--- src/rtl/fpu_pipe_pkg.sv ---
// Shared FPU pipeline bundle definitions: widths, field offsets, pack/unpack helpers.
// Stage registers stay field-agnostic; only producers/consumers use the structs.
package fpu_pipe_pkg;

   localparam int RM_W           = 3;
   localparam int EXP10_W        = 10;
   localparam int INF_NAN_FRAC_W = 22;
   localparam int MUL_Z_W        = 48;
   localparam int ADD_SIG_W      = 27;

   localparam int MUL_A2N_W   = RM_W + 1 + EXP10_W + 1 + INF_NAN_FRAC_W + MUL_Z_W;
   localparam int ADD_ALIGN_W = RM_W + 1 + EXP10_W + 1 + INF_NAN_FRAC_W + 2 * ADD_SIG_W;

   // Bit offsets of the mul a2n bundle, LSB first
   localparam int MUL_Z_LSB            = 0;
   localparam int MUL_INF_NAN_FRAC_LSB = MUL_Z_LSB + MUL_Z_W;
   localparam int MUL_IS_INF_NAN_BIT   = MUL_INF_NAN_FRAC_LSB + INF_NAN_FRAC_W;
   localparam int MUL_EXP10_LSB        = MUL_IS_INF_NAN_BIT + 1;
   localparam int MUL_SIGN_BIT         = MUL_EXP10_LSB + EXP10_W;
   localparam int MUL_RM_LSB           = MUL_SIGN_BIT + 1;

   typedef struct packed {
      logic [RM_W-1:0]           rm;
      logic                      sign;
      logic [EXP10_W-1:0]        exp10;
      logic                      is_inf_nan;
      logic [INF_NAN_FRAC_W-1:0] inf_nan_frac;
      logic [MUL_Z_W-1:0]        z;
   } mul_a2n_t;

   typedef struct packed {
      logic [RM_W-1:0]           rm;
      logic                      sign;
      logic [EXP10_W-1:0]        exp10;
      logic                      is_inf_nan;
      logic [INF_NAN_FRAC_W-1:0] inf_nan_frac;
      logic [ADD_SIG_W-1:0]      sig_a;
      logic [ADD_SIG_W-1:0]      sig_b;
   } add_align_t;

   function automatic logic [MUL_A2N_W-1:0] pack_mul_a2n(input mul_a2n_t b);
      return b;
   endfunction

   function automatic mul_a2n_t unpack_mul_a2n(input logic [MUL_A2N_W-1:0] v);
      return mul_a2n_t'(v);
   endfunction

   function automatic logic [ADD_ALIGN_W-1:0] pack_add_align(input add_align_t b);
      return b;
   endfunction

   function automatic add_align_t unpack_add_align(input logic [ADD_ALIGN_W-1:0] v);
      return add_align_t'(v);
   endfunction

endpackage

--- src/rtl/fpu_pipe_data_reg.sv ---
// W-bit data register with load enable; optional synchronous clear. Latency 1 cycle, no flow control.
module fpu_pipe_data_reg #(
   parameter int W   = 1,
   parameter bit RST = 1'b0
) (
   input  logic         clk,
   input  logic         rst_n,
   input  logic         load,
   input  logic [W-1:0] d,
   output logic [W-1:0] q
);

   always_ff @(posedge clk) begin
      if (RST && !rst_n) begin
         q <= '0;
      end else if (load) begin
         q <= d;
      end
   end

endmodule

--- src/rtl/fpu_pipe_stage_skid.sv ---
// Valid/ready FPU stage register, optional 2-entry skid (registered in_ready), flush and occupancy.
// Latency 1 cycle, 1 bundle/cycle; output held stable while out_valid & ~out_ready.
module fpu_pipe_stage_skid
   import fpu_pipe_pkg::*;
#(
   parameter int DATA_W   = MUL_A2N_W,
   parameter bit SKID     = 1'b1,
   parameter bit RST_DATA = 1'b0
) (
   input  logic              clk,
   input  logic              rst_n,
   input  logic              flush,
   input  logic              in_valid,
   output logic              in_ready,
   input  logic [DATA_W-1:0] in_data,
   output logic              out_valid,
   input  logic              out_ready,
   output logic [DATA_W-1:0] out_data,
   output logic [1:0]        occ
);

   logic              drain;
   logic              acc;
   logic              out_valid_q;
   logic              skid_valid_q;
   logic              main_load;
   logic [DATA_W-1:0] main_d;

   // Output slot is free or leaving this cycle
   assign drain = ~out_valid_q | out_ready;
   assign acc   = in_valid & in_ready;

   always_ff @(posedge clk) begin
      if (!rst_n || flush) begin
         out_valid_q <= 1'b0;
      end else if (drain) begin
         out_valid_q <= skid_valid_q | acc;
      end
   end

   generate
      if (SKID) begin : g_skid
         logic [DATA_W-1:0] skid_data;

         always_ff @(posedge clk) begin
            if (!rst_n || flush) begin
               skid_valid_q <= 1'b0;
            end else if (drain) begin
               skid_valid_q <= 1'b0;
            end else if (acc) begin
               skid_valid_q <= 1'b1;
            end
         end

         fpu_pipe_data_reg #(.W(DATA_W), .RST(RST_DATA)) u_skid_reg (
            .clk   (clk),
            .rst_n (rst_n),
            .load  (acc & ~drain),
            .d     (in_data),
            .q     (skid_data)
         );

         // A held skid entry always refills the output before any newer input
         assign main_d    = skid_valid_q ? skid_data : in_data;
         assign main_load = drain & (skid_valid_q | acc);
         assign in_ready  = ~skid_valid_q;
      end else begin : g_single
         assign skid_valid_q = 1'b0;
         assign main_d       = in_data;
         assign main_load    = drain & acc;
         assign in_ready     = drain;
      end
   endgenerate

   fpu_pipe_data_reg #(.W(DATA_W), .RST(RST_DATA)) u_main_reg (
      .clk   (clk),
      .rst_n (rst_n),
      .load  (main_load),
      .d     (main_d),
      .q     (out_data)
   );

   assign out_valid = out_valid_q;
   assign occ       = {1'b0, out_valid_q} + {1'b0, skid_valid_q};

endmodule

--- config.mk ---
export PLATFORM = ihp-sg13g2
export DESIGN_NAME = fpu_pipe_stage_skid
export DESIGN_NICKNAME = d
export VERILOG_FILES = /design/src/rtl/fpu_pipe_pkg.sv /design/src/rtl/fpu_pipe_data_reg.sv /design/src/rtl/fpu_pipe_stage_skid.sv
export SDC_FILE = /design/constraint.sdc
export NUM_CORES = 1
export LEC_CHECK = 0
export ABC_AREA = 1
export BUFFER_PORTS_ARGS = -buffer_cell sg13g2_buf_1
export CORE_ASPECT_RATIO = 0.6
export CORE_MARGIN = 30
export CORE_UTILIZATION = 55
export DETAILED_ROUTE_END_ITERATION = 8
export GPL_TIMING_DRIVEN = 0
export PLACE_DENSITY = 0.87
export SETUP_SLACK_MARGIN = 0.05
export SYNTH_ARGS = -nofsm -noshare
export SYNTH_HDL_FRONTEND = slang
export SYNTH_SLANG_ARGS = --single-unit
--- constraint.sdc ---
create_clock -name clk -period 1.2 [get_ports clk]
set_input_delay 0.24 -clock clk [delete_from_list [all_inputs] [get_ports clk]]
set_output_delay 0.24 -clock clk [all_outputs]
set_load 0.05 [all_outputs]
# Yosys cells after proc, flatten, opt, wreduce, memory -nomap -nowiden

Cells that the tools add are included.

Flip-flop bits (word level): 172
Bits of input ports: 90
Output and inout bits: 89
Logic and storage cells: 17

Add/sub/neg operators: 1
Muxes and demuxes: 1
Bitwise gates (word level): 8
Reduce and logical (&&, ||, !) cells: 3

Operators with widths:

| cell             | count |
|---|---|
| $mux 85          | 1 |
| $and 1x1->1      | 3 |
| $not 1->1        | 3 |
| $add 1x1->2      | 1 |
| $or 1x1->1       | 2 |
| $reduce_or 2->1  | 1 |
| $logic_not 1->1  | 1 |
| $logic_or 1x1->1 | 1 |

# Logic depth before layout (Yosys ltp)

Gate-level depths: netlist (run 1).

Depth in word-level cells: 4
Mapped depth: 9
Mapped depth without buffers: 5

# Hierarchy

From an unflattened synthesis (run 1), not the netlist that was laid out.

Cell total of the unflattened synthesis: 1,014
Area, all modules: 16,518.3 µm²

Modules (own cells, without submodules):

| module              | times used | cells an instance | area each (µm²) | seq. area each (µm²) |
|---|---|---|---|---|
| fpu_pipe_data_reg   | 2          | 361               | 6,932.8         | 4,164.0 |
| fpu_pipe_stage_skid | 1          | 292               | 2,652.7         | 98.0 |

# Least setup slack after synthesis (run 1)

Ideal clock, no wire load.

Kind: reg-to-output
From: reg skid_valid_q
To: out occ[0]
Data arrival time: 0.809 ns
Data required time: 0.960 ns
Slack: 0.151 ns
Cell stages (with the launch flop): 4
Buffers on the path: 2
Cells stage by stage: dfrbpq_1 -> buf_8 -> buf_1 -> xor2_1

Cells in the longest elaborated chain, start to end: 1

Ends and longest elaborated chain:

| element                  | RTL line                  | text |
|---|---|---|
| start: declaration       | fpu_pipe_stage_skid.sv:25 | `logic skid_valid_q;` |
| start signal: assignment | fpu_pipe_stage_skid.sv:47 | `skid_valid_q <= 1'b0;` |
| start signal: assignment | fpu_pipe_stage_skid.sv:49 | `skid_valid_q <= 1'b0;` |
| start signal: assignment | fpu_pipe_stage_skid.sv:51 | `skid_valid_q <= 1'b1;` |
| $add 1x1->2              | fpu_pipe_stage_skid.sv:84 | `assign occ = {1'b0, out_valid_q} + {1'b0, skid_valid_q};` |
| end: declaration         | fpu_pipe_stage_skid.sv:19 | `output logic [1:0] occ` |

Every way passes these cells.

# Worst setup path in the final report (run 1)

From: reg skid_valid_q
To: reg g_skid.u_skid_reg.q[71]

Cells in the longest elaborated chain, start to end: 3

Ends and longest elaborated chain:

| element                | RTL line                  | text |
|---|---|---|
| $not 1->1              | fpu_pipe_stage_skid.sv:66 | `assign in_ready = ~skid_valid_q;` |
| $and 1x1->1            | fpu_pipe_stage_skid.sv:31 | `assign acc = in_valid & in_ready;` |
| $and 1x1->1            | fpu_pipe_stage_skid.sv:58 | `.load (acc & ~drain),` |
| end signal: assignment | fpu_pipe_data_reg.sv:15   | `q <= '0;` |
| end signal: assignment | fpu_pipe_data_reg.sv:17   | `q <= d;` |
| end: declaration       | fpu_pipe_data_reg.sv:10   | `output logic [W-1:0] q` |

Every way passes these cells.
A chain may end at the register's enable or synchronous reset.

==> results.toml, run 1 <==
[critical_path]
worst-path-buf-inv = 8
worstSetupStartpointType = "register"
data_required_time_at_the_worst_endpoint_ps = 1450
critical-path-top-delay-family = "buffers and inverters"
cp_slowest_cell = "dfrbpq_2"
cp-end-kind = "register"
critical_path_arrival_ps = 1450
cp_common_cell = "buf_8"
cpPeakStageDelay_ps = 200
crit_path_cell_trace = "buf_16 > buf_8 > nor2_2 > buf_8 > nand2_2 > buf_8 > buf_8 > buf_8 > buf_16 > buf_16 > nand2_1 > nand2_1"
critical_path.max_fanout = 8
worst_setup_path_category = "reg -> reg"

[clock_tree]
clock_tree.htree_level_count = 5
cts-buffers-inserted = 49
cts_tree = "done"
clock_tree.root_cell = "buf_8"
ctsLongestPathBuffers = 3
cts.reportedPaths.clkPinSlew_ps = 30
worstSkewPairLatency_ps = 370
cts.sinks = 172

[place]
cell_count_post_placement = 1438
gp_congestion = 0.5415
io_buffers = 178
dp_hpwl_mm = 28.85

[synthesis]
syn_area_um2 = 15540
synthesis.area_per_instance_um2 = 15.16
netlist.area_leader.share = 0.5421
synth_seq_area_share = 0.5421
synthCells = 1025
synth_top_area_cell = "dfrbpq_1"
synthMostInstantiatedCell = "nand2_1"
most_used_flip_flop_cell_after_synthesis = "dfrbpq_1"
ys_types = 18
post_synth_main_area_contributors = "dfrbpq_1 54%, nand2_1 30%, nand3_1 5.0%, nand2_2 3.6%, buf_4 1.9%"
yosysWarnings = 1
ys_ff_latch = 172
netlist_top_cells_count = "634 x nand2_1, 172 x dfrbpq_1, 85 x nand3_1"

[floorplan]
fp.dieW_um = 277.0
initial_utilization = 0.5586
num_rows = 34
placeableCoreArea_um2 = 27820
taps = 0
die_height_um = 190.2
io_pins = 179
design.die.area_um2 = 52690

[detailed_routing]
drt-metal2-wl_mm = 21.56
drt.antenna.violating_nets = 0
drt-initial-drc-count = 498
totalWireLength_mm = 40.63
first_pass_iters = 4
wl_per_cell_um = 26.78
route.vias.total = 8102
metal3RoutedLength_mm = 16.82
post_drt_via_cell_ratio = 5.341
total_metal4_wirelength_after_detailed_routing_mm = 2.204
remaining_drc_errors = 0

[status]
run_status = "finished, violations left"
failed_checks = "fanout limit, setup timing"

[finish]
fill_cells = 1080
syn2layout_area_growth_pct = 42.33
post_route_cells_drive_above_1_share = 0.2024
final-instance-count-excl-fill = 1517
antenna_cells_inserted = 0
total_nets_final = 1597

[sta]
finalSetupTns_ps = -11.86
layout_worst_path_cycle_share = 1.003
finalCriticalPeriod_ps = 1204
grt_setup_unrepaired = "true"
timing.final.setup_violations = 4
setup_ws_ps = -3.830
hold_viol = 0
maxSlewViolCount = 0
max_freq_ghz = 0.8307
worst_clock_skew_ps = 8.731
tightest_slew_ps = 261.2
number_of_max_fanout_violations_in_the_final_report = 1
relative_slew_margins = 0.8958

[job]
drv_cap = 0

[hold_path]
timing.hold.worst.class = "in -> reg"

[power]
power_density_nw_per_um2 = 781.5
ir_worst_vdd_uv = 21470
power.leakage_nw = 561.7

[global_routing]
grt.total_usage = 0.09255
grt_first_pass_wirelength_mm = 55.98
largest_net_degree_at_the_start_of_global_routing = 17
grt.overflow.total = 0
grt_antenna_before_repair = 0
grt_pass1_vias = 7987
path summary, 6_finish.rpt:
path	start	endpoint	slack, ps	depth (start not counted)
hold / removal	in_data[23]	g_skid.u_skid_reg.q[23]$_DFFE_PP_	50	3
setup reg to reg	skid_valid_q$_SDFFE_PP0P_	g_skid.u_skid_reg.q[71]$_DFFE_PP_	-4	12
setup / recovery	skid_valid_q$_SDFFE_PP0P_	g_skid.u_skid_reg.q[71]$_DFFE_PP_	-4	12
hold reg to reg	u_main_reg.q[57]$_DFFE_PP_	u_main_reg.q[57]$_DFFE_PP_	280	2
cell type report:
cell class	count	area [um2]	share of cell area
flip-flops and latches	172	8430	0.3811
multi-input cells	778	6278	0.2838
repair buffers	261	3115	0.1408
clock buffers	49	1504	0.06800
plain buffers	68	1437	0.06496
tie cells	172	1248	0.05643
clock inverters	12	65.32	0.002953
inverters	5	43.55	0.001969
cell usage in the layout, fill, tap and decap left out, drive strengths merged:
master,count
nand2,685
buf,378
tiehi,172
dfrbpq,172
nand3,85
inv,17
nor2,4
xor2,1
nand2b,1
a21oi,1
nor3,1
report_power, final:
group	internal, mW	total (mW)	switching [mW]
Clock	3.98	5.96	1.98
Combinational	0.779	2.10	1.32
Sequential	8.87	9.22	0.355
worst min-delay path, delay by kind of cell:
| family | cells | cell delay, ps |
|---|---|---|
| buf+inv | 1 | 60 |
| simple gates | 2 | 80 |
per-layer routing:
metal   vias to the layer above  track usage  share of wire
Metal5                        -            0         0.0011
Metal4                       10     0.002377          0.054
Metal3                      355       0.1492           0.41
Metal2                     3619       0.2271           0.53
Metal1                     4118            -              -
registers in the layout, indices dropped and copies added (netlist names):
register             flops
skid_valid_q             1
g_skid.u_skid_reg.q     85
u_main_reg.q            85
out_valid                1
repair_timing:
| action | in CTS | in global routing |
|---|---|---|
| endpoints found under the setup margin | 161 | 131 |
| setup buffers | 7 | 13 |
| hold buffers | 0 | 0 |
| pin swaps | 1 | 29 |
| resized for setup | 121 | 168 |
stage by stage:
| step | setup WS (ps) | power, mW | cell area, um2 | hold WS, ps | utilization |
|---|---|---|---|---|---|
| after detailed placement | -791.6 | 11.02 | 18540 | 277.4 | 0.6664 |
| after global routing | -57.11 | 17.80 | 22120 | 35.66 | 0.7951 |
| after CTS | -130.5 | 17.00 | 20800 | 24.61 | 0.7475 |
| after global placement | 61.06 | 10.89 | 18080 | 274.5 | 0.6497 |
| after floorplan | 151.2 | 10.42 | 16780 | 265.2 | - |
| final | -3.830 | 17.29 | 22120 | 54.24 | 0.7951 |
cell families (layout without fill, tap and decap cells):
family,Yosys count,after routing,share of synthesized area
and+or+nand+nor,776,776,0.3854
DFF,172,172,0.5421
buffers and inverters,74,395,0.07051
other,1,172,0.0004670
AOI/OAI and AO/OA,1,1,0.0005837
xor gates and xnor gates,1,1,0.0009339
(Power assumes the default switching activity.)
==> run 2, diff against run 1 <==
--- a/config.mk
+++ b/config.mk
@@ -14,6 +14,7 @@
 export GPL_TIMING_DRIVEN = 0
 export PLACE_DENSITY = 0.87
 export SETUP_SLACK_MARGIN = 0.05
+export SKIP_LAST_GASP = 1
 export SYNTH_ARGS = -nofsm -noshare
 export SYNTH_HDL_FRONTEND = slang
 export SYNTH_SLANG_ARGS = --single-unit
==> run 2 against run 1 <==
Effect of this change: count of clock-buffer cells in the layout unchanged; die area did not move; the flow still finishes with violations (fanout limit, setup timing); first-iteration DRC count shrank 12%; largest power group unchanged; non-clock buffer count unchanged; clock power is essentially flat; critical path depth did not move; worst setup slack worse by 10 ps.
==> results.toml, run 2 (synthesized netlist as in run 1, its figures left out) <==
[critical_path]
worstSetupStartpointType = "register"
rr_endpoint = "g_skid.u_skid_reg.q[82]$_DFFE_PP_"
worst_r2r_startpoint = "skid_valid_q$_SDFFE_PP0P_"
worst-path-buf-inv = 8
cpPeakStageDelay_ps = 200
data_required_time_at_the_worst_endpoint_ps = 1450
crit_path_cell_trace = "buf_16 > buf_8 > nor2_2 > buf_8 > nand2_2 > buf_8 > buf_8 > buf_8 > buf_8 > buf_16 > nand2_1 > nand2_1"
critical_path_arrival_ps = 1460
worst_setup_path_category = "reg -> reg"
critical_path.max_fanout = 8
critical-path-top-delay-family = "buffers and inverters"
r2r.worst_path.cells = 12
worst_setup_slack_for_register_to_register_paths_ps = -10
cp-end-kind = "register"
cp_slowest_cell = "dfrbpq_2"
cp_common_cell = "buf_8"

[global_routing]
grt.overflow.total = 0
largest_net_degree_at_the_start_of_global_routing = 17
grt_antenna_before_repair = 0
grt.total_usage = 0.09253
grt_pass1_vias = 7986
grt_first_pass_wirelength_mm = 55.97

[finish]
post_route_cells_drive_above_1_share = 0.1951
syn2layout_area_growth_pct = 41.96
mostFrequentLayoutCells = "570 x nand2_1, 206 x buf_1, 172 x tiehi"
antenna_cells_inserted = 0
mostFrequentLayoutCell = "nand2_1"
final-instance-count-excl-fill = 1517
reg.largest.list = "g_skid.u_skid_reg.q x85, u_main_reg.q x85"
total_nets_final = 1597

[power]
power.leakage_nw = 564.2
power_density_nw_per_um2 = 781.3
ir_worst_vdd_uv = 21450

[clock_tree]
clock_tree.root_cell = "buf_8"
cts.sinks = 172
worstSkewPairLatency_ps = 370
cts.reportedPaths.clkPinSlew_ps = 30
cts-buffers-inserted = 49
cts_tree = "done"
clock_tree.htree_level_count = 5
ctsLongestPathBuffers = 3

[floorplan]
taps = 0
fp.dieW_um = 277.0
placeableCoreArea_um2 = 27820
design.die.area_um2 = 52690
num_rows = 34
die_height_um = 190.2
io_pins = 179
initial_utilization = 0.5586

[detailed_routing]
totalWireLength_mm = 40.08
drt-metal2-wl_mm = 21.41
route.vias.total = 7992
first_pass_iters = 4
remaining_drc_errors = 0
drt.antenna.violating_nets = 0
total_metal4_wirelength_after_detailed_routing_mm = 1.731
metal3RoutedLength_mm = 16.93
drt-initial-drc-count = 436
wl_per_cell_um = 26.42
post_drt_via_cell_ratio = 5.268

[place]
dp_hpwl_mm = 28.85
gp_congestion = 0.5415
io_buffers = 178
cell_count_post_placement = 1438

[status]
failed_checks = "fanout limit, setup timing"
run_status = "finished, violations left"

[hold_path]
timing.hold.worst_endpoint = "g_skid.u_skid_reg.q[23]$_DFFE_PP_"
worstHoldStart = "in_data[23]"
timing.hold.worst.class = "in -> reg"
hold-path-cell-count = 3

[sta]
maxSlewViolCount = 0
number_of_max_fanout_violations_in_the_final_report = 1
hold_viol = 0
layout_worst_path_cycle_share = 1.012
relative_slew_margins = 0.8942
finalCriticalPeriod_ps = 1214
max_freq_ghz = 0.8238
grt_setup_unrepaired = "true"
timing.final.setup_violations = 3
hold-worst-slack_ps = 56.00
setup_ws_ps = -13.94
tightest_slew_ps = 265.4
worst_clock_skew_ps = 9.319

[job]
drv_cap = 0
## run 2: cell types whose count changed in the layout (fill, tap and decap cells not counted)
cell	change
nand2_1	+9
nand2_2	-9
buf_1	+2
buf_2	-2
buf_16	-1
buf_8	+1
## run 2: worst reg2reg max path, delay by kind of cell (launching register included)
kind          cells  stage delay, ps
buf+inv           8             650
simple gates      4             260
flops             1             200
## run 2: how the worst max path moves through the flow
stage                                    startpoint                                 to  slack (ps)  cells past startpoint
final                     skid_valid_q$_SDFFE_PP0P_  g_skid.u_skid_reg.q[82]$_DFFE_PP_         -10                     12
after global routing      skid_valid_q$_SDFFE_PP0P_                             occ[1]         -50                      6
after CTS                 skid_valid_q$_SDFFE_PP0P_                             occ[0]        -130                      6
after detailed placement  skid_valid_q$_SDFFE_PP0P_  g_skid.u_skid_reg.q[48]$_DFFE_PP_        -790                     12
after global placement    skid_valid_q$_SDFFE_PP0P_                             occ[0]          60                      4
after floorplan           skid_valid_q$_SDFFE_PP0P_                             occ[0]         150                      3
## run 2: area by class of cell
class                           count  area [um2]
Sequential cell                   172        8430
Multi-Input combinational cell    778        6245
Fill cell                        1083        5759
Timing Repair Buffer              261        3090
Clock buffer                       49        1504
Buffer                             68        1437
Tie cell                          172        1248
Clock inverter                     12       65.32
Inverter                            5       43.55
## run 2: repair_timing
item,4_1_cts,5_1_grt
pin swaps,1,28
gates resized for setup,120,157
setup buffers,7,13
setup endpoints to repair,161,131
hold buffers,0,0
## run 2: stage by stage
stage               setup TNS (ps)  power, mW  cell area (um2)  setup slack, ps  utilization
floorplan                        0      10.42            16780            151.2            -
global placement                 0      10.89            18080            61.06       0.6497
detailed placement          -66000      11.02            18540           -791.6       0.6664
CTS                         -245.7      17.00            20770           -130.5       0.7467
global route                 -1338      17.77            22060           -53.67       0.7930
finish                      -23.40      17.24            22060           -13.94       0.7930
## run 2: where the power goes
group	switching, mW	internal [mW]	total [mW]
logic	1.31	0.773	2.08
clock network	1.95	3.98	5.94
registers	0.351	8.87	9.22
total	3.61	13.6	17.2
## run 2: layer usage
metal,share of wire,track usage
Metal2,0.53,0.2271
Metal5,0.00040,0
Metal4,0.043,0.002377
Metal3,0.42,0.1491
==> run 3, diff against run 2 <==
--- a/config.mk
+++ b/config.mk
@@ -13,6 +13,7 @@
 export DETAILED_ROUTE_END_ITERATION = 8
 export GPL_TIMING_DRIVEN = 0
 export PLACE_DENSITY = 0.87
+export RECOVER_POWER = 25
 export SETUP_SLACK_MARGIN = 0.05
 export SKIP_LAST_GASP = 1
 export SYNTH_ARGS = -nofsm -noshare
==> run 3 against run 2 <==
Effect of this change: the flow still finishes with violations (fanout limit, setup timing); sequential power about the same; via count hardly changed; count of clock-buffer cells in the layout stayed put; clock power barely moved; sequential share of layout area about the same; flip-flop and latch count unchanged; global-route usage is the same; largest cell class unchanged; largest power group unchanged.
==> results.toml, run 3 (synthesized netlist as in run 1, its figures left out) <==
[status]
run_status = "finished, violations left"
failed_checks = "fanout limit, setup timing"

[place]
dp_hpwl_mm = 28.85
io_buffers = 178
cell_count_post_placement = 1438
dp_slack_ps = -791.6
gp_congestion = 0.5415

[critical_path]
cp.depth = 12
worstSetupStartpointType = "register"
cpPeakStageDelay_ps = 200
rr_endpoint = "g_skid.u_skid_reg.q[82]$_DFFE_PP_"
cp_slowest_cell = "dfrbpq_2"
critical_path_arrival_ps = 1460
cp-end-kind = "register"
worst_setup_path_category = "reg -> reg"
data_required_time_at_the_worst_endpoint_ps = 1450
critical_path.max_fanout = 8
worst-path-buf-inv = 8
worst_r2r_startpoint = "skid_valid_q$_SDFFE_PP0P_"
cp_common_cell = "buf_8"
crit_path_cell_trace = "buf_16 > buf_8 > nor2_2 > buf_8 > nand2_2 > buf_8 > buf_8 > buf_8 > buf_8 > buf_16 > nand2_1 > nand2_1"
r2r.worst_path.cells = 12
worst_setup_slack_for_register_to_register_paths_ps = -10
critical-path-top-delay-family = "buffers and inverters"

[detailed_routing]
first_pass_iters = 4
remaining_drc_errors = 0
wl_per_cell_um = 26.43
route.vias.total = 7995
totalWireLength_mm = 40.10
post_drt_via_cell_ratio = 5.270
drt.antenna.violating_nets = 0
drt-initial-drc-count = 437

[global_routing]
largest_net_degree_at_the_start_of_global_routing = 17
grt.overflow.total = 0
grt.total_usage = 0.09253
grt_antenna_before_repair = 0
grt_first_pass_wirelength_mm = 55.97
grt_pass1_vias = 7986

[finish]
syn2layout_area_growth_pct = 41.93
antenna_cells_inserted = 0
mostFrequentLayoutCell = "nand2_1"
mostFrequentLayoutCells = "570 x nand2_1, 206 x buf_1, 172 x tiehi"
post_route_cells_drive_above_1_share = 0.1945
reg.largest.list = "g_skid.u_skid_reg.q x85, u_main_reg.q x85"
total_nets_final = 1597
final-instance-count-excl-fill = 1517

[floorplan]
fp.dieW_um = 277.0
design.die.area_um2 = 52690
io_pins = 179
die_height_um = 190.2
initial_utilization = 0.5586
num_rows = 34
placeableCoreArea_um2 = 27820
taps = 0

[sta]
hold-worst-slack_ps = 56.00
relative_slew_margins = 0.8942
setup_ws_ps = -12.47
worst_clock_skew_ps = 9.368
grt_setup_unrepaired = "true"
hold_viol = 0
maxSlewViolCount = 0
layout_worst_path_cycle_share = 1.010
tightest_slew_ps = 265.4
timing.final.setup_violations = 3
number_of_max_fanout_violations_in_the_final_report = 1
finalCriticalPeriod_ps = 1212
max_freq_ghz = 0.8248

[clock_tree]
cts_tree = "done"
cts.reportedPaths.clkPinSlew_ps = 30
cts.sinks = 172
cts-buffers-inserted = 49
cts_hold_repair.buffers = 0
clock_tree.root_cell = "buf_8"
clock_tree.htree_level_count = 5
ctsLongestPathBuffers = 3
worstSkewPairLatency_ps = 370

[hold_path]
timing.hold.worst.class = "in -> reg"
timing.hold.worst_endpoint = "g_skid.u_skid_reg.q[23]$_DFFE_PP_"
hold-path-cell-count = 3
worstHoldStart = "in_data[23]"

[power]
power_density_nw_per_um2 = 781.5
ir_worst_vdd_uv = 21450
power.leakage_nw = 564.2

[job]
drv_cap = 0
## run 3: final cells by class
cell class | instances | area, um2
Buffer | 68 | 1437
Clock buffer | 49 | 1504
Clock inverter | 12 | 65.32
Fill cell | 1084 | 5763
Inverter | 5 | 43.55
Multi-Input combinational cell | 778 | 6242
Sequential cell | 172 | 8430
Tie cell | 172 | 1248
Timing Repair Buffer | 261 | 3090
## run 3: tightest hold or removal path: stages
cell and delay [ps]:
buf_1 60, nand3_1 40, nand2_1 40
## run 3: worst max-delay path by stage
stage / from / to / slack, ps
global route: skid_valid_q$_SDFFE_PP0P_ / occ[1] / -50
CTS: skid_valid_q$_SDFFE_PP0P_ / occ[0] / -130
global placement: skid_valid_q$_SDFFE_PP0P_ / occ[0] / 60
floorplan: skid_valid_q$_SDFFE_PP0P_ / occ[0] / 150
detailed placement: skid_valid_q$_SDFFE_PP0P_ / g_skid.u_skid_reg.q[48]$_DFFE_PP_ / -790
finish: skid_valid_q$_SDFFE_PP0P_ / g_skid.u_skid_reg.q[82]$_DFFE_PP_ / -10
## run 3: layer usage
metal   up-vias  wire (um)  global-route usage
Metal2     3587      21410              0.2271
Metal5        -         16                   0
Metal4        2       1737            0.002377
Metal3      292      16930              0.1491
Metal1     4114          -                   -
## run 3: metrics by stage
stage | setup TNS [ps] | area (um2) | total power, mW | utilization
2_1_floorplan | 0 | 16780 | 10.42 | -
4_1_cts | -245.7 | 20770 | 17.00 | 0.7467
6_report | -20.41 | 22060 | 17.24 | 0.7929
3_3_place_gp | 0 | 18080 | 10.89 | 0.6497
5_1_grt | -1242 | 22060 | 17.77 | 0.7929
3_5_place_dp | -66000 | 18540 | 11.02 | 0.6664
## run 3: repair_timing
| item | 4_1_cts | 5_1_grt |
|---|---|---|
| resized for setup | 120 | 157 |
| pin swaps | 1 | 28 |
| setup endpoints to repair | 161 | 131 |
| cloned | 0 | 0 |
| setup buffers | 7 | 13 |
## run 3: report_power, final
part	switching (mW)	internal [mW]
clock network	1.95	3.98
registers	0.351	8.87
logic	1.31	0.772
total	3.61	13.6
